The PDK used here is IHP SG13G2 with a modified .lib file: the timing, capacitance and power values were changed, while the .lef, .gds and wire RC files are unchanged. All results below are for the modified .lib, and differ from what the original PDK gives.

[config.mk]
export PLATFORM = ihp-sg13g2
export DESIGN_NAME = pipeline_skid_stage_flat
export DESIGN_NICKNAME = d
export VERILOG_FILES = /design/src/rtl/pipeline_skid_stage_pkg.sv /design/src/rtl/pipeline_skid_stage_if.sv /design/src/rtl/pipeline_skid_stage_fifo_core.sv /design/src/rtl/pipeline_skid_stage.sv /design/src/flat_wrapper.sv
export SDC_FILE = /design/constraint.sdc
export NUM_CORES = 1
export LEC_CHECK = 0
export ABC_AREA = 1
export ABC_CLOCK_PERIOD_IN_PS = 2400
export BUFFER_PORTS_ARGS = -buffer_cell sg13g2_buf_2
export CAP_MARGIN = 20
export CORE_ASPECT_RATIO = 0.9
export CORE_UTILIZATION = 45
export CTS_BUF_LIST = sg13g2_buf_16
export CTS_CLUSTER_DIAMETER = 30
export DETAILED_ROUTE_END_ITERATION = 10
export LIB_FILES = /design/modified/sg13g2_stdcell_typ_1p20V_25C.lib
export PLACE_DENSITY = 0.78
export REMOVE_ABC_BUFFERS = 1
export SETUP_SLACK_MARGIN = 0.02
export SKIP_LAST_GASP = 1
export SYNTH_ARGS = -nofsm -noshare
export SYNTH_HDL_FRONTEND = slang
export SYNTH_SLANG_ARGS = --single-unit
[constraint.sdc]
create_clock -name clk -period 2.4 [get_ports clk]
set_input_delay 0.48 -clock clk [delete_from_list [all_inputs] [get_ports clk]]
set_output_delay 0.48 -clock clk [all_outputs]
set_load 0.05 [all_outputs]
[src/rtl/pipeline_skid_stage_pkg.sv]
// Shared definitions for the ARM32 inter-stage pipeline buffer.
// - NOP_INSTR     : ARM "NOP" (MOV-hint encoding, cond=AL). It is placed in
//                   slots that are empty or whose instruction was killed.
// - epoch_t       : branch epoch tag type at the default tag width.
// - stage_entry_t : one buffered slot {instr, side, epoch} at the default
//                   widths. It is also the default entry type of the FIFO core.
package pipeline_pkg;

  localparam int unsigned DEF_INSTR_W = 32;
  localparam int unsigned DEF_SIDE_W  = 32;
  localparam int unsigned DEF_EPOCH_W = 1;

  localparam logic [DEF_INSTR_W-1:0] NOP_INSTR = 32'hE320_F000;

  typedef logic [DEF_EPOCH_W-1:0] epoch_t;

  typedef struct packed {
    logic [DEF_INSTR_W-1:0] instr;
    logic [DEF_SIDE_W-1:0]  side;
    epoch_t                 epoch;
  } stage_entry_t;

endpackage

[src/rtl/pipeline_skid_stage_if.sv]
// Handshake bundle for pipeline_skid_stage.
// - Upstream side   : in_valid/in_ready with in_instr, in_side and in_epoch.
// - Downstream side : out_valid/out_ready with out_instr, out_side and out_killed.
// - Control         : cur_epoch (the reference epoch) and flush.
// - Status          : squash_cnt.
// The slave modport is the stage's view of the bundle. The master modport
// is the view of the environment that drives the stage.
interface pipeline_skid_stage_if #(
  parameter int unsigned INSTR_W = 32,
  parameter int unsigned SIDE_W  = 32,
  parameter int unsigned EPOCH_W = 1,
  parameter int unsigned CNT_W   = 16
);
  logic               in_valid;
  logic               in_ready;
  logic [INSTR_W-1:0] in_instr;
  logic [SIDE_W-1:0]  in_side;
  logic [EPOCH_W-1:0] in_epoch;
  logic [EPOCH_W-1:0] cur_epoch;
  logic               flush;
  logic               out_valid;
  logic               out_ready;
  logic [INSTR_W-1:0] out_instr;
  logic [SIDE_W-1:0]  out_side;
  logic               out_killed;
  logic [CNT_W-1:0]   squash_cnt;

  modport slave (
    input  in_valid, in_instr, in_side, in_epoch, cur_epoch, flush, out_ready,
    output in_ready, out_valid, out_instr, out_side, out_killed, squash_cnt
  );

  modport master (
    output in_valid, in_instr, in_side, in_epoch, cur_epoch, flush, out_ready,
    input  in_ready, out_valid, out_instr, out_side, out_killed, squash_cnt
  );
endinterface

[src/rtl/pipeline_skid_stage_fifo_core.sv]
// Circular buffer of DEPTH entries with registered full/empty flags.
// Ports:
// - clk, rst_n : clock and asynchronous active-low reset
// - push_i     : write request. It is ignored when the buffer is full or
//                when flush_i is high.
// - pop_i      : read request. It is ignored when the buffer is empty or
//                when flush_i is high.
// - flush_i    : clears the occupancy and both pointers at the clock edge
// - wr_data_i  : entry written at the write pointer
// - rd_data_o  : entry at the read pointer. It is meaningful only when
//                empty_o is low.
// - full_o     : occupancy == DEPTH
// - empty_o    : occupancy == 0
module stage_fifo_core
  import pipeline_pkg::*;
#(
  parameter int unsigned DEPTH   = 2,
  parameter type         entry_t = stage_entry_t
) (
  input  logic   clk,
  input  logic   rst_n,
  input  logic   push_i,
  input  logic   pop_i,
  input  logic   flush_i,
  input  entry_t wr_data_i,
  output entry_t rd_data_o,
  output logic   full_o,
  output logic   empty_o
);

  localparam int unsigned PTR_W = (DEPTH > 1) ? $clog2(DEPTH) : 1;
  localparam int unsigned OCC_W = $clog2(DEPTH + 1);

  logic [PTR_W-1:0] wr_ptr_q, wr_ptr_d;
  logic [PTR_W-1:0] rd_ptr_q, rd_ptr_d;
  logic [OCC_W-1:0] occ_q, occ_d;
  entry_t           mem_q [DEPTH];

  logic push_ok;
  logic pop_ok;

  // The buffer wraps at DEPTH, which need not be a power of two.
  function automatic logic [PTR_W-1:0] wrap_inc(input logic [PTR_W-1:0] p);
    return (p == PTR_W'(DEPTH - 1)) ? '0 : p + 1'b1;
  endfunction

  assign full_o    = (occ_q == OCC_W'(DEPTH));
  assign empty_o   = (occ_q == '0);
  assign push_ok   = push_i & ~full_o & ~flush_i;
  assign pop_ok    = pop_i & ~empty_o & ~flush_i;
  assign rd_data_o = mem_q[rd_ptr_q];

  // NOTE: every variable gets a default at the top of the block, so no
  // branch can leave one unassigned and infer a latch.
  always_comb begin
    wr_ptr_d = wr_ptr_q;
    rd_ptr_d = rd_ptr_q;
    occ_d    = occ_q;
    if (flush_i) begin
      wr_ptr_d = '0;
      rd_ptr_d = '0;
      occ_d    = '0;
    end else begin
      if (push_ok) wr_ptr_d = wrap_inc(wr_ptr_q);
      if (pop_ok)  rd_ptr_d = wrap_inc(rd_ptr_q);
      unique case ({push_ok, pop_ok})
        2'b10:   occ_d = occ_q + 1'b1;
        2'b01:   occ_d = occ_q - 1'b1;
        default: occ_d = occ_q;
      endcase
    end
  end

  // NOTE: state registers use non-blocking assignments, so all of them
  // update together at the edge, independent of the order of the statements.
  always_ff @(posedge clk or negedge rst_n) begin
    if (!rst_n) begin
      wr_ptr_q <= '0;
      rd_ptr_q <= '0;
      occ_q    <= '0;
    end else begin
      wr_ptr_q <= wr_ptr_d;
      rd_ptr_q <= rd_ptr_d;
      occ_q    <= occ_d;
    end
  end

  // NOTE: the storage array has no reset. An entry is only read after it is
  // written, and the stage's outputs are gated by the occupancy, so stale
  // contents are never visible.
  always_ff @(posedge clk) begin
    if (push_ok) mem_q[wr_ptr_q] <= wr_data_i;
  end

endmodule

[src/rtl/pipeline_skid_stage.sv]
// Elastic inter-stage register for the ARM32 pipeline.
// Ports:
// - clk, rst_n : clock and asynchronous active-low reset
// - bus        : pipeline_skid_stage_if.slave. It carries the in_*/out_*
//                handshakes, cur_epoch, flush and squash_cnt.
// Behaviour:
// - in_ready depends only on the registered occupancy. There is no path
//   from out_ready to in_ready.
// - A head entry fetched under a stale epoch is shown as NOP_INSTR with
//   out_killed set. It must still be popped with out_ready.
// - squash_cnt counts killed pops and saturates at all-ones.
module pipeline_skid_stage
  import pipeline_pkg::*;
#(
  parameter int unsigned        INSTR_W   = 32,
  parameter int unsigned        SIDE_W    = 32,
  parameter int unsigned        EPOCH_W   = 1,
  parameter int unsigned        DEPTH     = 2,
  parameter logic [INSTR_W-1:0] NOP_INSTR = pipeline_pkg::NOP_INSTR,
  parameter int unsigned        CNT_W     = 16
) (
  input logic                 clk,
  input logic                 rst_n,
  pipeline_skid_stage_if.slave bus
);

  if (DEPTH < 1 || DEPTH > 4) begin : g_bad_depth
    $error("pipeline_skid_stage: DEPTH must be in 1..4");
  end

  typedef struct packed {
    logic [INSTR_W-1:0] instr;
    logic [SIDE_W-1:0]  side;
    logic [EPOCH_W-1:0] epoch;
  } entry_t;

  entry_t           wr_entry;
  entry_t           head;
  logic             full;
  logic             empty;
  logic             out_valid;
  logic             killed;
  logic             pop_fire;
  logic [CNT_W-1:0] squash_q, squash_d;

  assign wr_entry = '{instr: bus.in_instr, side: bus.in_side, epoch: bus.in_epoch};

  stage_fifo_core #(
    .DEPTH   (DEPTH),
    .entry_t (entry_t)
  ) u_core (
    .clk       (clk),
    .rst_n     (rst_n),
    .push_i    (bus.in_valid),
    .pop_i     (bus.out_ready),
    .flush_i   (bus.flush),
    .wr_data_i (wr_entry),
    .rd_data_o (head),
    .full_o    (full),
    .empty_o   (empty)
  );

  assign out_valid = ~empty;
  // cur_epoch is compared at the head with no register in between, so a
  // branch redirect kills the head in the same cycle.
  assign killed    = out_valid & (head.epoch != bus.cur_epoch);
  // A flush discards any pop in its cycle, so flushed entries never count.
  assign pop_fire  = out_valid & bus.out_ready & ~bus.flush;

  assign bus.in_ready   = ~full;
  assign bus.out_valid  = out_valid;
  assign bus.out_killed = killed;
  assign bus.out_instr  = (out_valid && !killed) ? head.instr : NOP_INSTR;
  assign bus.out_side   = out_valid ? head.side : '0;
  assign bus.squash_cnt = squash_q;

  always_comb begin
    squash_d = squash_q;
    if (pop_fire && killed && (squash_q != '1)) squash_d = squash_q + 1'b1;
  end

  always_ff @(posedge clk or negedge rst_n) begin
    if (!rst_n) squash_q <= '0;
    else        squash_q <= squash_d;
  end

endmodule

[src/flat_wrapper.sv]
// flat-port wrapper written by rule: the top's interface ports become plain ports
module pipeline_skid_stage_flat import pipeline_pkg::*;
#(
  parameter int unsigned        INSTR_W   = 32,
  parameter int unsigned        SIDE_W    = 32,
  parameter int unsigned        EPOCH_W   = 1,
  parameter int unsigned        DEPTH     = 2,
  parameter logic [INSTR_W-1:0] NOP_INSTR = pipeline_pkg::NOP_INSTR,
  parameter int unsigned        CNT_W     = 16
)
  (clk, rst_n, bus_in_valid, bus_in_instr, bus_in_side, bus_in_epoch, bus_cur_epoch, bus_flush, bus_out_ready, bus_in_ready, bus_out_valid, bus_out_instr, bus_out_side, bus_out_killed, bus_squash_cnt);
  pipeline_skid_stage_if #(.INSTR_W(INSTR_W), .SIDE_W(SIDE_W), .EPOCH_W(EPOCH_W), .CNT_W(CNT_W)) bus_i ();
  input logic clk;
  input logic rst_n;
  input wire logic [$bits(bus_i.in_valid)-1:0] bus_in_valid;
  input wire logic [$bits(bus_i.in_instr)-1:0] bus_in_instr;
  input wire logic [$bits(bus_i.in_side)-1:0] bus_in_side;
  input wire logic [$bits(bus_i.in_epoch)-1:0] bus_in_epoch;
  input wire logic [$bits(bus_i.cur_epoch)-1:0] bus_cur_epoch;
  input wire logic [$bits(bus_i.flush)-1:0] bus_flush;
  input wire logic [$bits(bus_i.out_ready)-1:0] bus_out_ready;
  output wire logic [$bits(bus_i.in_ready)-1:0] bus_in_ready;
  output wire logic [$bits(bus_i.out_valid)-1:0] bus_out_valid;
  output wire logic [$bits(bus_i.out_instr)-1:0] bus_out_instr;
  output wire logic [$bits(bus_i.out_side)-1:0] bus_out_side;
  output wire logic [$bits(bus_i.out_killed)-1:0] bus_out_killed;
  output wire logic [$bits(bus_i.squash_cnt)-1:0] bus_squash_cnt;
  assign bus_i.in_valid = bus_in_valid;
  assign bus_i.in_instr = bus_in_instr;
  assign bus_i.in_side = bus_in_side;
  assign bus_i.in_epoch = bus_in_epoch;
  assign bus_i.cur_epoch = bus_cur_epoch;
  assign bus_i.flush = bus_flush;
  assign bus_i.out_ready = bus_out_ready;
  assign bus_in_ready = bus_i.in_ready;
  assign bus_out_valid = bus_i.out_valid;
  assign bus_out_instr = bus_i.out_instr;
  assign bus_out_side = bus_i.out_side;
  assign bus_out_killed = bus_i.out_killed;
  assign bus_squash_cnt = bus_i.squash_cnt;
  pipeline_skid_stage #(.INSTR_W(INSTR_W), .SIDE_W(SIDE_W), .EPOCH_W(EPOCH_W), .DEPTH(DEPTH), .NOP_INSTR(NOP_INSTR), .CNT_W(CNT_W)) u_core (.clk(clk), .rst_n(rst_n), .bus(bus_i));
endmodule
[ihp-sg13g2_excerpts/config.mk]
# From ihp-sg13g2/config.mk (excerpt)
# A value set with ?= is a default, which the design's own settings replace.
export DONT_USE_CELLS += \
sg13g2_lgcp_1 \
sg13g2_sighold \
sg13g2_slgcp_1 \
sg13g2_dfrbp_2
export IO_PLACER_V ?= Metal2
export IO_PLACER_H ?= Metal3
export MIN_ROUTING_LAYER    ?= Metal2
export MAX_ROUTING_LAYER    ?= Metal5
[ihp-sg13g2_excerpts/tech.lef]
# From ihp-sg13g2/lef/sg13g2_tech.lef (excerpt)
LAYER Metal2
  TYPE ROUTING ;
  DIRECTION VERTICAL ;
  PITCH 0.48 ;
  WIDTH 0.20 ;
END Metal2
LAYER Metal3
  TYPE ROUTING ;
  DIRECTION HORIZONTAL ;
  PITCH 0.42 ;
  WIDTH 0.20 ;
END Metal3
LAYER Metal4
  TYPE ROUTING ;
  DIRECTION VERTICAL ;
  PITCH 0.48 ;
  WIDTH 0.20 ;
END Metal4
LAYER Metal5
  TYPE ROUTING ;
  DIRECTION HORIZONTAL ;
  PITCH 0.42 ;
  WIDTH 0.20 ;
END Metal5
# From ihp-sg13g2/lef/sg13g2_stdcell.lef (excerpt)
SITE CoreSite
  CLASS CORE ;
  SIZE 0.48 BY 3.78 ;
END CoreSite
[ihp-sg13g2_excerpts/setRC.tcl]
# From ihp-sg13g2/setRC.tcl (excerpt)
# Resistance in kohm and capacitance in pF, per um of wire. Final timing uses extracted values instead.
set_layer_rc -layer Metal2 -resistance 2.53519E-03 -capacitance 1.69121E-04
set_layer_rc -layer Metal3 -resistance 1.54329E-03 -capacitance 1.82832E-04
set_layer_rc -layer Metal4 -resistance 6.31424E-04 -capacitance 1.66454E-04
set_layer_rc -layer Metal5 -resistance 6.84051E-04 -capacitance 8.57431E-05
set_wire_rc -signal -resistance 2.07259E-03 -capacitance 1.73072E-04
set_wire_rc -clock -resistance 2.48603E-03 -capacitance 1.44812E-04
[ihp-sg13g2_excerpts/modified/cells.lib]
/* modified .lib (not the original values) */
/* An excerpt, not the whole library; the values are the modified ones that the flow read. Cells:
   for some kinds of gate, the type with the most instances after synthesis of the first run. It
   also covers part of the worst setup path after layout of the first run. Delay tables are given
   for some arcs of that path, cut to the rows and columns near its slews and loads. Where several
   tables fit an arc's edges, the slowest sets its delay; tables that set no delay on this path are
   left out. Further tables are examples, with their first few index points only. Everything else is
   left out. */
/* /design/modified/sg13g2_stdcell_typ_1p20V_25C.lib (modified) */
library (sg13g2_stdcell_typ_1p20V_25C) {
  delay_model : table_lookup;
  capacitive_load_unit (1,pf);
  leakage_power_unit : "1pW";
  time_unit : "1ns";
  voltage_unit : "1V";
  nom_voltage : 1.2;
  power_lut_template (POWER_7x7ds1) {
    variable_1 : input_transition_time;
    variable_2 : total_output_net_capacitance;
  }
  lu_table_template (TIMING_DELAY_7x7ds1) {
    variable_1 : input_net_transition;
    variable_2 : total_output_net_capacitance;
  }
  power_lut_template (passive_POWER_7x1ds1) {
    variable_1 : input_transition_time;
  }
  cell (sg13g2_a21oi_1) {
    area : 9.072;
    cell_leakage_power : 169.426;
    pin (Y) {
      direction : "output";
      function : "!((A1*A2)+B1)";
      timing () {
        related_pin : "A1";
        timing_sense : negative_unate;
        timing_type : combinational;
        cell_rise (TIMING_DELAY_7x7ds1) {
          index_1 ("0.0186, 0.0966");
          index_2 ("0.001, 0.0234, 0.039");
          values ( \
            "0.0516012, 0.196573, 0.29561", \
            "0.0799126, 0.232278, 0.331781" \
          );
        }
      }
      internal_power () {
        related_pin : "B1";
        rise_power (POWER_7x7ds1) {
          index_1 ("0.0186, 0.0966, 0.174");
          index_2 ("0.001, 0.0234");
          values ( \
            "0.00315284, 0.00378189", \
            "0.00306927, 0.00343201", \
            "0.00328577, 0.00332439" \
          );
        }
      }
    }
    pin (A1) {
      direction : "input";
      capacitance : 0.00367698;
    }
    pin (A2) {
      direction : "input";
      capacitance : 0.00372038;
    }
    pin (B1) {
      direction : "input";
      capacitance : 0.00351151;
    }
  }
  cell (sg13g2_buf_1) {
    area : 7.2576;
    cell_leakage_power : 137.896;
    pin (X) {
      direction : "output";
      function : "A";
    }
    pin (A) {
      direction : "input";
      capacitance : 0.00248973;
    }
  }
  cell (sg13g2_buf_16) {
    area : 45.36;
    pin (X) {
      direction : "output";
      function : "A";
      timing () {
        related_pin : "A";
        timing_sense : positive_unate;
        timing_type : combinational;
        cell_rise (TIMING_DELAY_7x7ds1) {
          index_1 ("0.0186, 0.0966");
          index_2 ("0.001, 0.3744");
          values ( \
            "0.0895514, 0.207907", \
            "0.149776, 0.270042" \
          );
        }
      }
    }
    pin (A) {
      direction : "input";
      capacitance : 0.0187549;
    }
  }
  cell (sg13g2_buf_8) {
    area : 23.5872;
    pin (X) {
      direction : "output";
      function : "A";
      timing () {
        related_pin : "A";
        timing_sense : positive_unate;
        timing_type : combinational;
        cell_rise (TIMING_DELAY_7x7ds1) {
          index_1 ("0.0966, 0.174");
          index_2 ("0.001, 0.1872");
          values ( \
            "0.149886, 0.268312", \
            "0.189242, 0.31081" \
          );
        }
      }
    }
    pin (A) {
      direction : "input";
      capacitance : 0.00942236;
    }
  }
  cell (sg13g2_dfrbpq_1) {
    area : 48.9888;
    cell_leakage_power : 770.879;
    pin (Q) {
      direction : "output";
      function : "IQ";
    }
    pin (CLK) {
      direction : "input";
      capacitance : 0.00288047;
      internal_power () {
        rise_power (passive_POWER_7x1ds1) {
          index_1 ("0.0186, 0.0966");
          values ( \
            "0.0122619, 0.0118332" \
          );
        }
      }
    }
    pin (D) {
      direction : "input";
      capacitance : 0.0014764;
    }
    pin (RESET_B) {
      direction : "input";
      capacitance : 0.00529013;
    }
    ff (IQ,IQN) {
      clear : "RESET_B'";
      clocked_on : "CLK";
      next_state : "D";
    }
  }
  cell (sg13g2_dfrbpq_2) {
    area : 50.8032;
    pin (Q) {
      direction : "output";
      function : "IQ";
      timing () {
        related_pin : "CLK";
        timing_sense : non_unate;
        timing_type : rising_edge;
        cell_rise (TIMING_DELAY_7x7ds1) {
          index_1 ("0.0186, 0.0966");
          index_2 ("0.001, 0.0468");
          values ( \
            "0.288064, 0.411501", \
            "0.352648, 0.47607" \
          );
        }
      }
    }
    pin (CLK) {
      direction : "input";
      capacitance : 0.00289022;
    }
    pin (D) {
      direction : "input";
      capacitance : 0.00148021;
    }
    pin (RESET_B) {
      direction : "input";
      capacitance : 0.00533595;
    }
    ff (IQ,IQN) {
      clear : "RESET_B'";
      clocked_on : "CLK";
      next_state : "D";
    }
  }
  cell (sg13g2_inv_1) {
    area : 5.4432;
    cell_leakage_power : 80.0141;
    pin (Y) {
      direction : "output";
      function : "!(A)";
    }
    pin (A) {
      direction : "input";
      capacitance : 0.00246601;
    }
  }
  cell (sg13g2_inv_2) {
    area : 7.2576;
    pin (Y) {
      direction : "output";
      function : "!(A)";
      timing () {
        related_pin : "A";
        timing_sense : negative_unate;
        timing_type : combinational;
        cell_fall (TIMING_DELAY_7x7ds1) {
          index_1 ("0.0186, 0.0966");
          index_2 ("0.001, 0.0468, 0.078");
          values ( \
            "0.0301069, 0.1247, 0.184711", \
            "0.0595395, 0.204013, 0.26977" \
          );
        }
      }
    }
    pin (A) {
      direction : "input";
      capacitance : 0.0048804;
    }
  }
  cell (sg13g2_mux2_1) {
    area : 18.144;
    cell_leakage_power : 369.509;
    pin (X) {
      direction : "output";
      function : "(!S*A0)+(S*A1)";
      timing () {
        related_pin : "S";
        timing_sense : negative_unate;
        timing_type : combinational;
        when : "(A0 * !A1)";
        cell_fall (TIMING_DELAY_7x7ds1) {
          index_1 ("0.0186, 0.0966, 0.174");
          index_2 ("0.001, 0.0234");
          values ( \
            "0.151082, 0.223106", \
            "0.187471, 0.259417", \
            "0.21066, 0.282477" \
          );
        }
      }
    }
    pin (A0) {
      direction : "input";
      capacitance : 0.00266933;
    }
    pin (A1) {
      direction : "input";
      capacitance : 0.00276923;
    }
    pin (S) {
      direction : "input";
      capacitance : 0.0048483;
    }
  }
  cell (sg13g2_nand2_1) {
    area : 7.2576;
    cell_leakage_power : 169.803;
    pin (Y) {
      direction : "output";
      function : "!(A*B)";
      internal_power () {
        related_pin : "B";
        rise_power (POWER_7x7ds1) {
          index_1 ("0.0186, 0.0966, 0.174");
          index_2 ("0.001, 0.0234, 0.039");
          values ( \
            "0.00189897, 0.0020426, 0.00201857", \
            "0.00175046, 0.00191008, 0.00191514", \
            "0.00186371, 0.00185004, 0.00188617" \
          );
        }
      }
    }
    pin (A) {
      direction : "input";
      capacitance : 0.00305909;
    }
    pin (B) {
      direction : "input";
      capacitance : 0.00315681;
    }
  }
  cell (sg13g2_nand3_1) {
    area : 9.072;
    pin (Y) {
      direction : "output";
      function : "!(A*B*C)";
      timing () {
        related_pin : "A";
        timing_sense : negative_unate;
        timing_type : combinational;
        cell_fall (TIMING_DELAY_7x7ds1) {
          index_1 ("0.0186, 0.0966");
          index_2 ("0.001, 0.0234");
          values ( \
            "0.0470047, 0.19286", \
            "0.07428, 0.232277" \
          );
        }
      }
    }
    pin (A) {
      direction : "input";
      capacitance : 0.00305256;
    }
    pin (B) {
      direction : "input";
      capacitance : 0.00319006;
    }
    pin (C) {
      direction : "input";
      capacitance : 0.00315792;
    }
  }
  cell (sg13g2_nor2_1) {
    area : 7.2576;
    cell_leakage_power : 181.602;
    pin (Y) {
      direction : "output";
      function : "!(A+B)";
    }
    pin (A) {
      direction : "input";
      capacitance : 0.00304068;
    }
    pin (B) {
      direction : "input";
      capacitance : 0.00291906;
    }
  }
  cell (sg13g2_nor2_2) {
    area : 10.8864;
    pin (Y) {
      direction : "output";
      function : "!(A+B)";
      timing () {
        related_pin : "B";
        timing_sense : negative_unate;
        timing_type : combinational;
        cell_rise (TIMING_DELAY_7x7ds1) {
          index_1 ("0.0186, 0.0966, 0.174");
          index_2 ("0.0234, 0.039");
          values ( \
            "0.10031, 0.146425", \
            "0.134574, 0.181724", \
            "0.163229, 0.214549" \
          );
        }
      }
    }
    pin (A) {
      direction : "input";
      capacitance : 0.00580332;
    }
    pin (B) {
      direction : "input";
      capacitance : 0.00560432;
    }
  }
  cell (sg13g2_o21ai_1) {
    area : 9.072;
    cell_leakage_power : 320.399;
    pin (Y) {
      direction : "output";
      function : "!((A1+A2)*B1)";
      timing () {
        related_pin : "A1";
        timing_sense : negative_unate;
        timing_type : combinational;
        cell_rise (TIMING_DELAY_7x7ds1) {
          index_1 ("0.0186, 0.0966");
          index_2 ("0.001, 0.0234");
          values ( \
            "0.0695152, 0.232572", \
            "0.0991622, 0.266273" \
          );
        }
      }
    }
    pin (A1) {
      direction : "input";
      capacitance : 0.00296696;
    }
    pin (A2) {
      direction : "input";
      capacitance : 0.00293973;
    }
    pin (B1) {
      direction : "input";
      capacitance : 0.00282447;
    }
  }
  cell (sg13g2_tiehi) {
    area : 7.2576;
    cell_leakage_power : 101.035;
    pin (L_HI) {
      direction : "output";
      function : "1";
    }
  }
  cell (sg13g2_xnor2_1) {
    area : 14.5152;
    cell_leakage_power : 412.906;
    pin (Y) {
      direction : "output";
      function : "!(A^B)";
      timing () {
        related_pin : "A";
        timing_sense : non_unate;
        timing_type : combinational;
        cell_rise (TIMING_DELAY_7x7ds1) {
          index_1 ("0.0186, 0.0966, 0.174");
          index_2 ("0.001, 0.0234, 0.039");
          values ( \
            "0.0826821, 0.283351, 0.420047", \
            "0.124545, 0.332246, 0.469496", \
            "0.150552, 0.374478, 0.512913" \
          );
        }
      }
    }
    pin (A) {
      direction : "input";
      capacitance : 0.00511583;
    }
    pin (B) {
      direction : "input";
      capacitance : 0.00463036;
    }
  }
}
The following results are with the modified .lib, not the original.
; Yosys cells after proc, flatten, opt, wreduce, memory -nomap -nowiden
; Memory sizes are Yosys's and may differ from the RTL's.
; Index checks and enable logic that the tools add are counted.
[word_totals]
reg_bits = 20
latchBits = 0
ram_bits = 130
romBits = 0
input_bits = 71
output_inout_bits = 83
elab_cells = 43
n_memories = 1
[classes]
n_addsub = 5
mul = 0
div_mod_pow = 0
order_cmp = 0
eq_ne = 5
shifts = 0
n_mux = 12
n_bitwise = 8
reduce_logical = 8
[memory_table]
columns = memory, depth, width, read_ports, rd_ports_with_merged_regs, write_ports, line_no
row1 = u_core.u_core.mem_q, 2, 65, 1, 0, 1, pipeline_skid_stage_fifo_core.sv:37  ; entry_t mem_q [DEPTH];
[ops]
columns = operator, n
row1 = two-way mux 32 bit, 2
row2 = "adder 16 x 1 -> 16 bit, second input constant", 1
row3 = "inequality test 16 bit, second input constant", 1
row4 = two-way mux 1 bit, 8
row5 = AND 1 bit, 5
row6 = "== test 2 bit, second input constant", 2
row7 = case mux 2 bit (2 select lines), 1
row8 = nonzero test 2 bit, 2
row9 = logical AND 1 bit, 3
row10 = NOT 1 bit, 3
row11 = nonzero test 3 bit, 1
row12 = "adder 1 bit, second input constant", 2
row13 = "adder 2 x 1 -> 2 bit, second input constant", 1
row14 = "== test 2 x 1 -> 1 bit, second input constant", 1
row15 = zero test 2 bit, 1
row16 = two-way mux 2 bit, 1
row17 = "subtractor 2 x 1 -> 2 bit, second input constant", 1
row18 = zero test 1 bit, 1
row19 = inequality test 1 bit, 1

; Logic depth before layout (Yosys ltp)
; Gate-level depths: netlist of the first run.
[logic_depth]
ltp_word = 7
mapped_depth = 12
depth_no_buf = 11

; Hierarchy
; Synthesis of the first run repeated with hierarchy kept, for this count alone.
[hier_totals]
cells_unflattened = 798
hier_area_um2 = 13635.2
[by_module_without_submodules]
columns = mod, instances, cells_per_inst, area_each_um2, seq_area_each_um2
row1 = stage_fifo_core, 1, 605, 11263.8, 6564.5
row2 = pipeline_skid_stage, 1, 193, 2371.4, 783.8

; Least setup slack after synthesis of the first run
; Ideal clock, no wire load.
[synth_path]
path_type = flip-flop to output port
start = register u_core.u_core.rd_ptr_q
end = output bus_out_instr[10]
arrival_time_ps = 2094
t_required_ps = 1920
setup_slack_ps = -174
stages_incl_launch_ff = 10
path_buffers = 2
cell_sequence = dfrbpq_1 > buf_1 > mux2_1 > nor2_1 > nand3b_1 > inv_1 > nor2_1 > inv_1 > buf_1 > a21oi_1
[synth_via]
elab_chain_cells = 6
[synth_lines]
columns = element, line_no
row1 = start: declaration, pipeline_skid_stage_fifo_core.sv:35  ; logic [PTR_W-1:0] rd_ptr_q, rd_ptr_d;
row2 = start signal: assignment, pipeline_skid_stage_fifo_core.sv:83  ; rd_ptr_q <= rd_ptr_d;
row3 = memory (2 x 65 bit), n/a
row4 = inequality test 1 bit, pipeline_skid_stage.sv:66  ; assign killed = out_valid & (head.epoch != bus.cur_epoch);
row5 = AND 1 bit, pipeline_skid_stage.sv:66
row6 = via bus_out_killed, flat_wrapper.sv:26  ; output wire logic [$bits(bus_i.out_killed)-1:0] bus_out_killed;
row7 = zero test 1 bit, pipeline_skid_stage.sv:73  ; assign bus.out_instr = (out_valid && !killed) ? head.instr : NOP_INSTR;
row8 = logical AND 1 bit, pipeline_skid_stage.sv:73
row9 = two-way mux 32 bit, pipeline_skid_stage.sv:73
row10 = end: declaration, flat_wrapper.sv:24  ; output wire logic [$bits(bus_i.out_instr)-1:0] bus_out_instr;
; The timed path passes the listed nets, and every way through them passes these cells.

; Final worst setup path of the first run
[layout_path]
start = register u_core.u_core.rd_ptr_q
end = output bus_out_instr[13]
[layout_via]
elab_chain_cells = 6
[layout_lines]
columns = element, line_no
row1 = memory (2 x 65 bit) (*), n/a
row2 = inequality test 1 bit, pipeline_skid_stage.sv:66
row3 = AND 1 bit, pipeline_skid_stage.sv:66
row4 = zero test 1 bit, pipeline_skid_stage.sv:73
row5 = logical AND 1 bit, pipeline_skid_stage.sv:73
row6 = two-way mux 32 bit (*), pipeline_skid_stage.sv:73
; Mark *: on every way between the ends. The rest lies on a longest branch, timed or not.

; The excerpt's cells in the synthesized netlist of the first run
[synth_cell_usage]
columns = lib_cell, n, area_um2
row1 = nand2_1, 155, 1124.9
row2 = dfrbpq_1, 150, 7348.3
row3 = a21oi_1, 123, 1115.9
row4 = inv_1, 117, 636.9
row5 = o21ai_1, 103, 934.4
row6 = nor2_1, 83, 602.4
row7 = buf_1, 51, 370.1
row8 = nand3_1, 28, 254.0
row9 = xnor2_1, 4, 58.1
row10 = inv_2, 2, 14.5
row11 = buf_16, 1, 45.4
row12 = mux2_1, 1, 18.1
row13 = tiehi, 1, 7.3
row14 = types not in the excerpt (8), 34, 399.2
row15 = all cells, 853, 12929.4

; Worst setup path after layout of the first run, arc by arc
; With extracted wires. A load is pins plus wire; the timer also models wire resistance, so a delay can differ from the table's value at that load.
[layout_path_start]
path_type = flip-flop to output port
launch_clock_arrival_ns = 0.5131
[layout_arcs]
columns = lib_cell, pins, edge_in_out, input_wire_delay_ns, input_transition_ns, fanout, load_cap_pF, cell_delay_ns
row1 = dfrbpq_2, CLK->Q, rise->rise, 0.0000, 0.0342, 2, 0.0158, 0.3406
row2 = mux2_1, S->X, rise->fall, 0.0001, 0.0773, 2, 0.0073, 0.1985
row3 = nor2_1, B->Y, fall->rise, 0.0000, 0.0505, 1, 0.0029, 0.0568
row4 = nand3b_1, A_N->Y, rise->rise, 0.0000, 0.0481, 2, 0.0103, 0.1012
row5 = inv_2, A->Y, rise->fall, 0.0001, 0.0681, 2, 0.0131, 0.0821
row6 = nor2_2, B->Y, fall->rise, 0.0002, 0.0582, 2, 0.0333, 0.1469
row7 = buf_8, A->X, rise->rise, 0.0006, 0.1580, 4, 0.0339, 0.2023
row8 = buf_16, A->X, rise->rise, 0.0004, 0.0569, 7, 0.0580, 0.1370
row9 = nand3_1, A->Y, rise->fall, 0.0017, 0.0467, 1, 0.0112, 0.1252
row10 = buf_8, A->X, fall->fall, 0.0001, 0.1226, 1, 0.0554, 0.2046
[layout_capture]
arrival_time_ns = 2.1129
t_required_ns = 1.9200
setup_slack_ns = -0.1929

The following results are with the modified .lib, not the original.
==> results.sh, run 1 <==
export IMPL_slowest_stage="dfrbpq_2"
export IMPL_row_count=42
export IMPL_maxCapViolations=0
export IMPL_p_comb_frac=0.335
export IMPL_setup_ws_ns=-0.193
export IMPL_num_vias=6733
export IMPL_antenna_left=0
export IMPL_start_kind="flip-flop"
export IMPL_synth_ff_type="dfrbpq_1"
export IMPL_drv_fanout=1
export IMPL_initial_core_util=0.457
export IMPL_yosysTopAreaCell="dfrbpq_1"
export IMPL_fin_util=0.721
export IMPL_nWellTaps=0
export IMPL_setup_viol=34
export IMPL_antenna_found_initial=0
export IMPL_intPower_uw=11500
export IMPL_ios=154
export IMPL_synthTopCellsByCount="nand2_1 (155), dfrbpq_1 (150), a21oi_1 (123), inv_1 (117), o21ai_1 (103)"
export IMPL_n_antenna_cell=0
export IMPL_grt_usage=0.0918
export IMPL_synthDistinctLibCells=21
export IMPL_finalHoldViolCount=0
export IMPL_cts_reportedPaths_clkPinSlew_ns=0.03
export IMPL_timing_rr_start="u_core.u_core.occ_q[0]"
export IMPL_wl_per_cell_um=23.1
export IMPL_p_leak_uw=1.14
export IMPL_die_h_um=196
export IMPL_relSlewSlack=0.839
export IMPL_cts_tree="done"
export IMPL_place_congestion=0.514
export IMPL_worstPathArrival_ns=2.11
export IMPL_startpoint="u_core.u_core.rd_ptr_q"
export IMPL_grt_max_degree=17
export IMPL_dp_hpwl_um=20400
export IMPL_power_density_nw_per_um2=759
export IMPL_worst_path_max_fanout=7
export IMPL_synthesis_area_um2=12900
export IMPL_die_w_um=214
export IMPL_cts_buffers=49
export IMPL_die_area_um2=41800
export IMPL_rsz0062_at_grt="yes"
export IMPL_finalCritPeriodShare=1.08
export IMPL_multi_input_area_um2=4760
export IMPL_synth_top_area_frac=0.568
export IMPL_first_pass_iters=4
export IMPL_critPathKind="flip-flop to output port"
export IMPL_cts_sinks=150
export IMPL_seq_power_share=0.364
export IMPL_synth_area_per_cell_um2=15.2
export IMPL_yosys_warnings=1
export IMPL_drc_errors=0
export IMPL_max_clock_freq_mhz=386
export IMPL_worstMarginPinSlew_ns=0.403
export IMPL_slew_viol_final=0
export IMPL_clockBufferDepth=3
export IMPL_synth_most_common_cell="nand2_1"
export IMPL_crit_chain="mux2_1, nor2_1, nand3b_1, inv_2, nor2_2, buf_8, buf_16, nand3_1, buf_8"
export IMPL_via_per_inst=5.31
export IMPL_nets=1330
export IMPL_p_sw_frac=0.260
export IMPL_ys_seq_elements=150
export IMPL_drive_above_1_share=0.275
export IMPL_holdWs_ns=0.228
export IMPL_irDropWorstVdd_mv=12.8
export IMPL_critPathRequiredTime_ns=1.92
export IMPL_drt_iter0_drc=345
export IMPL_synth_cells=853
export IMPL_worstHoldStart="bus_flush"
export IMPL_num_fill_cells=1199
export IMPL_worstHoldPathType="input pin to flip-flop"
export IMPL_coreArea_um2=28300
export IMPL_grt_pass1_vias=6732
export IMPL_syn2layout_area_growth_pct=57.6
export IMPL_power_uw=15500
export IMPL_end_kind="output port"
export IMPL_portBuffers=153
export IMPL_htreeDepth=5
export IMPL_violations="fanout limit, setup timing"
export IMPL_insertion_delay_ns=0.51
export IMPL_fin_crit_ns=2.59
export IMPL_switchingPower_uw=4020
export IMPL_cp_common_cell="buf_8"
export IMPL_status="finished, violations left"
export IMPL_overflow=0
export IMPL_root_buffer="buf_16"
export IMPL_skew_ns=0.00408
export IMPL_r2r_slack_ns=0.27
export IMPL_yosysSeqAreaShare=0.568
export IMPL_grt_first_pass_wirelength_um=44800
export IMPL_synth_area_leaders="dfrbpq_1 (57%), nand2_1 (8.7%), a21oi_1 (8.6%), o21ai_1 (7.2%), inv_1 (4.9%)"
export IMPL_p_clk_frac=0.301
export IMPL_max_stage_delay_ns=0.34
export IMPL_regArea_um2=7360
export IMPL_routed_wl_um=29300
==> area by class of cell <==
cell class	count	area share
clock buffers	49	0.109
clock inverters	10	0.00267
inverters	119	0.0334
multi-input cells	528	0.234
flip-flops and latches	150	0.361
tie cells	130	0.0463
repair buffers	281	0.214
==> flip-flops by register name, summed over array words and instances (netlist names) <==
register and count:
u_core.u_core.occ_q 2, u_core.u_core.mem_q 130, u_core.u_core.wr_ptr_q 1, u_core.bus.squash_cnt 16
u_core.u_core.rd_ptr_q 1
==> metrics by stage <==
stage / TNS [ns] / std cells / cell area [um2] / setup WS, ns
final: -4.01 / 1267 / 20400 / -0.193
after global routing: -11.65 / 1267 / 20400 / -0.356
after CTS: -6.28 / 1262 / 20000 / -0.249
after detailed placement: -1.91 / 1190 / 15900 / -0.0958
after global placement: -1.40 / 1190 / 15900 / -0.0734
after floorplan: -436.95 / 927 / 13400 / -3.23
==> final timing paths <==
kind / to / depth (start not counted)
worst max-delay path: bus_out_instr[13] / 9
worst min-delay path: u_core.u_core.rd_ptr_q / 2
worst max register to register: u_core.u_core.mem_q[1][0] / 9
worst min register to register: u_core.u_core.mem_q[0][15] / 2
max in group asynchronous: u_core.u_core.wr_ptr_q / 2
min in group asynchronous: u_core.bus.squash_cnt[3] / 1
==> power by group through the flow <==
| stage | clock (uW) | sequential [uW] | combinational (uW) |
|---|---|---|---|
| 5_1_grt | 4810 | 5700 | 5480 |
| 4_1_cts | 4680 | 5620 | 4870 |
| 6_report | 4650 | 5630 | 5190 |
| 2_1_floorplan | 0 | 5620 | 2290 |
| 3_5_place_dp | 0 | 5650 | 3410 |
| 3_3_place_gp | 0 | 5620 | 3340 |
==> cell families (layout without fill, tap and decap cells) <==
logic type      Yosys count  count (layout)  share of synthesized area
other cells               1             130                   0.000561
xor+xnor                  8               8                    0.00898
buf+inv                 174             459                     0.0859
flops                   150             150                      0.568
mux                       1               1                    0.00140
simple gates            293             293                      0.176
compound gates          226             226                      0.159
==> layer usage <==
| metal | global-route usage | up-vias | wire, um |
|---|---|---|---|
| Metal4 | 0 | 2 | 963 |
| Metal3 | 0.135 | 164 | 11400 |
| Metal1 | - | 3520 | - |
| Metal2 | 0.243 | 3047 | 16900 |
| Metal5 | 0 | - | 14 |
==> cells in the final DEF, fill, tap and decap left out <==
cell type and count:
a21oi_1 69, a21oi_2 54, buf_1 64, buf_16 69
buf_2 105, buf_4 16, buf_8 76, dfrbpq_1 146
dfrbpq_2 4, inv_1 123, inv_2 4, inv_8 2
mux2_1 1, nand2_1 155, nand2_2 14, nand3_1 28
nand3b_1 1, nand4_1 1, nor2_1 81, nor2_2 2
nor2b_1 5, nor3_1 3, nor3_2 3, o21ai_1 103
tiehi 130, xnor2_1 4, xor2_1 4
==> critical path, delay by kind of cell, from the launching register on <==
| kind | cells | cell delay, ns |
|---|---|---|
| multiplexers | 1 | 0.20 |
| flip-flops | 1 | 0.34 |
| buffers and inverters | 4 | 0.62 |
| AND/OR/NAND/NOR | 4 | 0.44 |
==> repair_timing <==
action | 4_1_cts | 5_1_grt
setup buffers | 13 | 9
pin swaps | 21 | 9
hold buffers | 0 | 0
gates cloned | 0 | 0
endpoints found under the setup margin | 82 | 81
resized for setup | 225 | 39
(Power assumes the default switching activity.)
==> inputs of run 2 (changes only) <==
--- a/config.mk
+++ b/config.mk
@@ -15,6 +15,7 @@
 export CTS_CLUSTER_DIAMETER = 30
 export DETAILED_ROUTE_END_ITERATION = 10
 export LIB_FILES = /design/modified/sg13g2_stdcell_typ_1p20V_25C.lib
+export MAX_ROUTING_LAYER = Metal4
 export PLACE_DENSITY = 0.78
 export REMOVE_ABC_BUFFERS = 1
 export SETUP_SLACK_MARGIN = 0.02
The following results are with the modified .lib, not the original.
==> run 2 against run 1 <==
Compared with the run above: the run still ends with fanout limit, setup timing unresolved; largest power group unchanged; combinational power about the same; clock-buffer cell count unchanged; power about the same.
==> results.sh, run 2 (synthesis gave the netlist of run 1 again) <==
export IMPL_status="finished, violations left"
export IMPL_violations="fanout limit, setup timing"
export IMPL_drc_errors=0
export IMPL_die_h_um=196
export IMPL_critPathRequiredTime_ns=1.92
export IMPL_row_count=42
export IMPL_cts_tree="done"
export IMPL_min_to="u_core.u_core.rd_ptr_q"
export IMPL_routed_wl_um=29300
export IMPL_syn2layout_area_growth_pct=57.6
export IMPL_insertion_delay_ns=0.51
export IMPL_largest_reg_flops=130
export IMPL_overflow=0
export IMPL_worstMarginPinSlew_ns=0.394
export IMPL_antenna_found_initial=0
export IMPL_cts_buffers=49
export IMPL_wl_metal4_um=748
export IMPL_wl_per_cell_um=23.1
export IMPL_root_buffer="buf_16"
export IMPL_layout_common_cells="nand2_1 (155), dfrbpq_1 (146), tiehi (130)"
export IMPL_wl_metal2_um=17100
export IMPL_relSlewSlack=0.843
export IMPL_drive_above_1_share=0.275
export IMPL_p_leak_uw=1.14
export IMPL_worstHoldPathType="input pin to flip-flop"
export IMPL_skew_ns=0.00468
export IMPL_power_density_nw_per_um2=760
export IMPL_clockBufferDepth=3
export IMPL_first_pass_iters=4
export IMPL_fin_util=0.721
export IMPL_portBuffers=153
export IMPL_drv_fanout=1
export IMPL_setup_ws_ns=-0.198
export IMPL_setup_viol=34
export IMPL_finalCritPeriodShare=1.08
export IMPL_largest_register="u_core.u_core.mem_q"
export IMPL_nets=1330
export IMPL_cts_hold_buf=0
export IMPL_ios=154
export IMPL_num_vias=6723
export IMPL_antenna_left=0
export IMPL_r2r_slack_ns=0.27
export IMPL_worstHoldStart="bus_flush"
export IMPL_grt_first_pass_wirelength_um=45000
export IMPL_grt_max_degree=17
export IMPL_timing_rr_start="u_core.u_core.occ_q[0]"
export IMPL_worstPathArrival_ns=2.12
export IMPL_nWellTaps=0
export IMPL_reg2regPathDepth=9
export IMPL_slew_viol_final=0
export IMPL_fin_crit_ns=2.60
export IMPL_maxCapViolations=0
export IMPL_power_uw=15500
export IMPL_holdWs_ns=0.224
export IMPL_critPathKind="flip-flop to output port"
export IMPL_cts_sinks=150
export IMPL_max_clock_freq_mhz=385
export IMPL_min_path_cells=2
export IMPL_coreArea_um2=28300
export IMPL_start_kind="flip-flop"
export IMPL_grt_pass1_vias=6792
export IMPL_dp_hpwl_um=20400
export IMPL_wl_metal3_um=11500
export IMPL_die_w_um=214
export IMPL_r2r_end="u_core.u_core.mem_q[1][0]"
export IMPL_irDropWorstVdd_mv=12.8
export IMPL_worst_path_max_fanout=7
export IMPL_via_per_inst=5.31
export IMPL_n_antenna_cell=0
export IMPL_die_area_um2=41800
export IMPL_cts_reportedPaths_clkPinSlew_ns=0.03
export IMPL_drt_iter0_drc=399
export IMPL_end_kind="output port"
export IMPL_rsz0062_at_grt="yes"
export IMPL_htreeDepth=5
export IMPL_finalHoldViolCount=0
export IMPL_grt_usage=0.127
export IMPL_dp_cells=1190
export IMPL_setup_tns_ns=-4.26
export IMPL_place_congestion=0.638
export IMPL_stdcell_count=1267
export IMPL_initial_core_util=0.457
export IMPL_final_common_cell="nand2_1"
run 2: critical path: stages, from the launching register on:
cell,delay [ns]
dfrbpq_2,0.34
mux2_1,0.20
nor2_1,0.06
nand3b_1,0.10
inv_2,0.08
nor2_2,0.15
buf_8,0.20
buf_16,0.14
nand3_1,0.13
buf_8,0.21
run 2: layout make-up:
class	count	area [um2]
fillers	1199	7900
flip-flops and latches	150	7360
multi-input cells	528	4760
repair buffers	281	4350
clock buffers	49	2220
tie cells	130	943
inverters	119	680
clock inverters	10	54.4
run 2: metrics by stage:
step	cell area (um2)	setup WS, ns
floorplan	13400	-3.23
global placement	15900	-0.0734
detailed placement	15900	-0.0958
CTS	20000	-0.249
global route	20400	-0.358
finish	20400	-0.198
run 2: power by group:
part	internal [uW]	switching, uW	total, uW
Combinational	2620	2570	5190
Clock	3560	1090	4650
Sequential	5280	355	5630
Total	11500	4020	15500
run 2: repair_timing:
| action | in CTS | in global routing |
|---|---|---|
| resized for setup | 225 | 39 |
| pin swaps | 21 | 9 |
| setup buffers | 13 | 9 |
| endpoints found under the setup margin | 82 | 81 |
| endpoints found under the hold margin | 0 | 0 |
run 2: metal layers:
layer	vias up	share of wire	global-route usage
Metal5	-	0	-
Metal4	0	0.026	0
Metal3	144	0.39	0.135
Metal2	3053	0.58	0.243
Metal1	3526	-	-
run 2: worst max-delay path by stage:
stage                     depth (start not counted)              startpoint                         to
after global routing                              9  u_core.u_core.rd_ptr_q          bus_out_instr[13]
after floorplan                                   5  u_core.u_core.occ_q[0]  u_core.u_core.mem_q[1][0]
final                                             9  u_core.u_core.rd_ptr_q          bus_out_instr[13]
after detailed placement                          9           bus_cur_epoch          bus_out_instr[13]
after CTS                                         9  u_core.u_core.rd_ptr_q          bus_out_instr[13]
after global placement                            9           bus_cur_epoch           bus_out_instr[0]
==> inputs of run 3 (changes only) <==
--- a/config.mk
+++ b/config.mk
@@ -16,10 +16,11 @@
 export DETAILED_ROUTE_END_ITERATION = 10
 export LIB_FILES = /design/modified/sg13g2_stdcell_typ_1p20V_25C.lib
 export MAX_ROUTING_LAYER = Metal4
-export PLACE_DENSITY = 0.78
+export PLACE_DENSITY = 0.77
 export REMOVE_ABC_BUFFERS = 1
 export SETUP_SLACK_MARGIN = 0.02
 export SKIP_LAST_GASP = 1
 export SYNTH_ARGS = -nofsm -noshare
 export SYNTH_HDL_FRONTEND = slang
+export SYNTH_HIERARCHICAL = 1
 export SYNTH_SLANG_ARGS = --single-unit
The following results are with the modified .lib, not the original.
==> run 3 against run 2 <==
Compared with the run above: setup slack improved by 0.10 ns; utilization decreased by 5.2 points; routed wire length decreased by 6.9%; design area decreased by 2.5%; global-route usage decreased by 1.3 points; sequential power decreased by 6.0%; die area increased by 4.5%; clock-buffer cell count unchanged; the run still ends with fanout limit, setup timing unresolved; sequential share of layout area increased by 0.90 points; synthesized cell count decreased by 6.4%.
==> results.sh, run 3 <==
export IMPL_start_kind="flip-flop"
export IMPL_n_antenna_cell=0
export IMPL_synthTopCellsByCount="dfrbpq_1 (150), nor2_1 (101), inv_1 (85), nand2_1 (84), nor2b_1 (71)"
export IMPL_ios=154
export IMPL_finalCritPeriodShare=1.04
export IMPL_synth_most_common_cell="dfrbpq_1"
export IMPL_fin_crit_ns=2.50
export IMPL_ys_seq_elements=150
export IMPL_grt_usage=0.113
export IMPL_row_count=43
export IMPL_irDropWorstVdd_mv=11.4
export IMPL_cts_sinks=150
export IMPL_grt_max_degree=17
export IMPL_coreArea_um2=29700
export IMPL_wl_metal4_um=660
export IMPL_synthDistinctLibCells=28
export IMPL_overflow=0
export IMPL_antenna_left=0
export IMPL_grt_first_pass_wirelength_um=41800
export IMPL_drt_iter0_drc=288
export IMPL_largest_register="u_core/u_core/mem_q"
export IMPL_yosys_warnings=5
export IMPL_routed_wl_um=27300
export IMPL_cts_buffers=49
export IMPL_drv_fanout=1
export IMPL_root_buffer="buf_16"
export IMPL_skew_ns=0.0165
export IMPL_cts_tree="done"
export IMPL_wl_metal3_um=11600
export IMPL_grt_pass1_vias=6550
export IMPL_maxCapViolations=0
export IMPL_p_leak_uw=1.33
export IMPL_portBuffers=153
export IMPL_worstPathArrival_ns=2.02
export IMPL_worstMarginPinSlew_ns=0.351
export IMPL_insertion_delay_ns=0.52
export IMPL_worstHoldPathType="input pin to flip-flop"
export IMPL_stdcell_count=1182
export IMPL_synth_area_per_cell_um2=17.1
export IMPL_highest_layer="Metal4"
export IMPL_die_w_um=218
export IMPL_dp_cells=1112
export IMPL_setup_viol=45
export IMPL_end_kind="output port"
export IMPL_die_h_um=200
export IMPL_max_clock_freq_mhz=400
export IMPL_rsz0062_at_grt="yes"
export IMPL_layout_common_cells="dfrbpq_1 (149), tiehi (130), buf_2 (103)"
export IMPL_relSlewSlack=0.860
export IMPL_nWellTaps=0
export IMPL_via_per_inst=5.13
export IMPL_place_congestion=0.650
export IMPL_power_density_nw_per_um2=714
export IMPL_num_fill_cells=1379
export IMPL_setup_ws_ns=-0.0971
export IMPL_initial_core_util=0.459
export IMPL_dpl_instance_area_um2=15900
export IMPL_die_area_um2=43700
export IMPL_synth_ff_type="dfrbpq_1"
export IMPL_htreeDepth=5
export IMPL_drc_errors=0
export IMPL_slew_viol_final=0
export IMPL_cts_hold_buf=0
export IMPL_yosysTopAreaCell="dfrbpq_1"
export IMPL_synth_top_area_frac=0.539
export IMPL_power_uw=14200
export IMPL_final_common_cell="dfrbpq_1"
export IMPL_holdWs_ns=0.210
export IMPL_synth_cells=798
export IMPL_wl_metal2_um=15000
export IMPL_violations="fanout limit, setup timing"
export IMPL_yosysSeqAreaShare=0.539
export IMPL_critPathRequiredTime_ns=1.92
export IMPL_dp_hpwl_um=19700
export IMPL_fin_area_um2=19900
export IMPL_synth_area_leaders="dfrbpq_1 (54%), mux2_1 (8.5%), nor2_1 (5.4%), nor2b_1 (4.7%), o21ai_1 (4.7%)"
export IMPL_drive_above_1_share=0.272
export IMPL_worst_path_max_fanout=7
export IMPL_first_pass_iters=4
export IMPL_nets=1245
export IMPL_finalHoldViolCount=0
export IMPL_synthesis_area_um2=13600
export IMPL_fin_util=0.668
export IMPL_critPathKind="flip-flop to output port"
export IMPL_clockBufferDepth=3
export IMPL_antenna_found_initial=0
export IMPL_wl_per_cell_um=23.1
export IMPL_cts_reportedPaths_clkPinSlew_ns=0.03
export IMPL_num_vias=6063
export IMPL_syn2layout_area_growth_pct=45.6
export IMPL_largest_reg_flops=130
export IMPL_status="finished, violations left"
-- run 3: changes by cell type in the layout (fill, tap and decap cells not counted), sizes merged, moves of 33 or more --
cell / before / now
nor2b: 5 / 73
a21oi: 123 / 66
buf: 330 / 293
o21ai: 103 / 70
mux2: 1 / 64
nand2: 169 / 86
-- run 3: final timing paths --
kind | startpoint | to | slack, ns | cells after the start
min in group asynchronous | rst_n | u_core/bus.squash_cnt[1] | 0.38 | 1
max in group asynchronous | rst_n | u_core/bus.squash_cnt[11] | 1.52 | 2
worst max register to register | u_core/bus.squash_cnt[1] | u_core/bus.squash_cnt[14] | 0.17 | 10
worst min register to register | u_core/u_core/mem_q[0][14] | u_core/u_core/mem_q[0][14] | 0.45 | 2
worst max-delay path | u_core/u_core/rd_ptr_q | bus_out_side[6] | -0.1 | 7
worst min-delay path | bus_flush | u_core/u_core/rd_ptr_q | 0.21 | 2
-- run 3: timing repair --
action                     CTS  global route
gates resized for setup    131           105
setup buffers                4             8
pin swaps                    1             3
setup endpoints to repair   64            77
-- run 3: layer usage --
| metal | track usage | vias up |
|---|---|---|
| Metal3 | 0.134 | 98 |
| Metal5 | - | - |
| Metal4 | 0.00185 | 0 |
| Metal1 | - | 3299 |
| Metal2 | 0.198 | 2666 |
-- run 3: area by class of cell --
class	count	area (um2)	share of cell area
Sequential cell	150	7350	0.370
Multi-Input combinational cell	510	5160	0.260
Timing Repair Buffer	244	3620	0.182
Clock buffer	49	2220	0.112
Tie cell	130	943	0.0475
Inverter	89	513	0.0259
Clock inverter	10	54.4	0.00274
-- run 3: cells by family (layout without fill, tap and decap cells) --
logic type	after synthesis	count (layout)	share of synthesized area
xor gates and xnor gates	6	6	0.00639
other	1	130	0.000532
and+or+nand+nor	304	304	0.183
buffers and inverters	137	392	0.0957
AOI/OAI and AO/OA	136	136	0.0905
muxes	64	64	0.0852
DFF	150	150	0.539
-- run 3: power by group --
| part | total [uW] | switching (uW) | internal [uW] |
|---|---|---|---|
| sequential | 5290 | 307 | 4980 |
| clock | 4660 | 1100 | 3560 |
| combinational | 4240 | 1760 | 2480 |
-- run 3: worst max-delay path, stage by stage (launching register included) --
cell and delay (ns):
dfrbpq_2 0.32, buf_1 0.15, buf_8 0.20, buf_4 0.21
buf_16 0.13, mux2_1 0.10, nor2b_1 0.17, buf_8 0.22
-- run 3: stage by stage --
| stage | TNS, ns | worst slack [ns] |
|---|---|---|
| finish | -2.06 | -0.0971 |
| global route | -10.61 | -0.245 |
| CTS | -5.23 | -0.141 |
| detailed placement | 0 | 0.0210 |
| global placement | 0 | 0.0956 |
| floorplan | -210.20 | -1.88 |
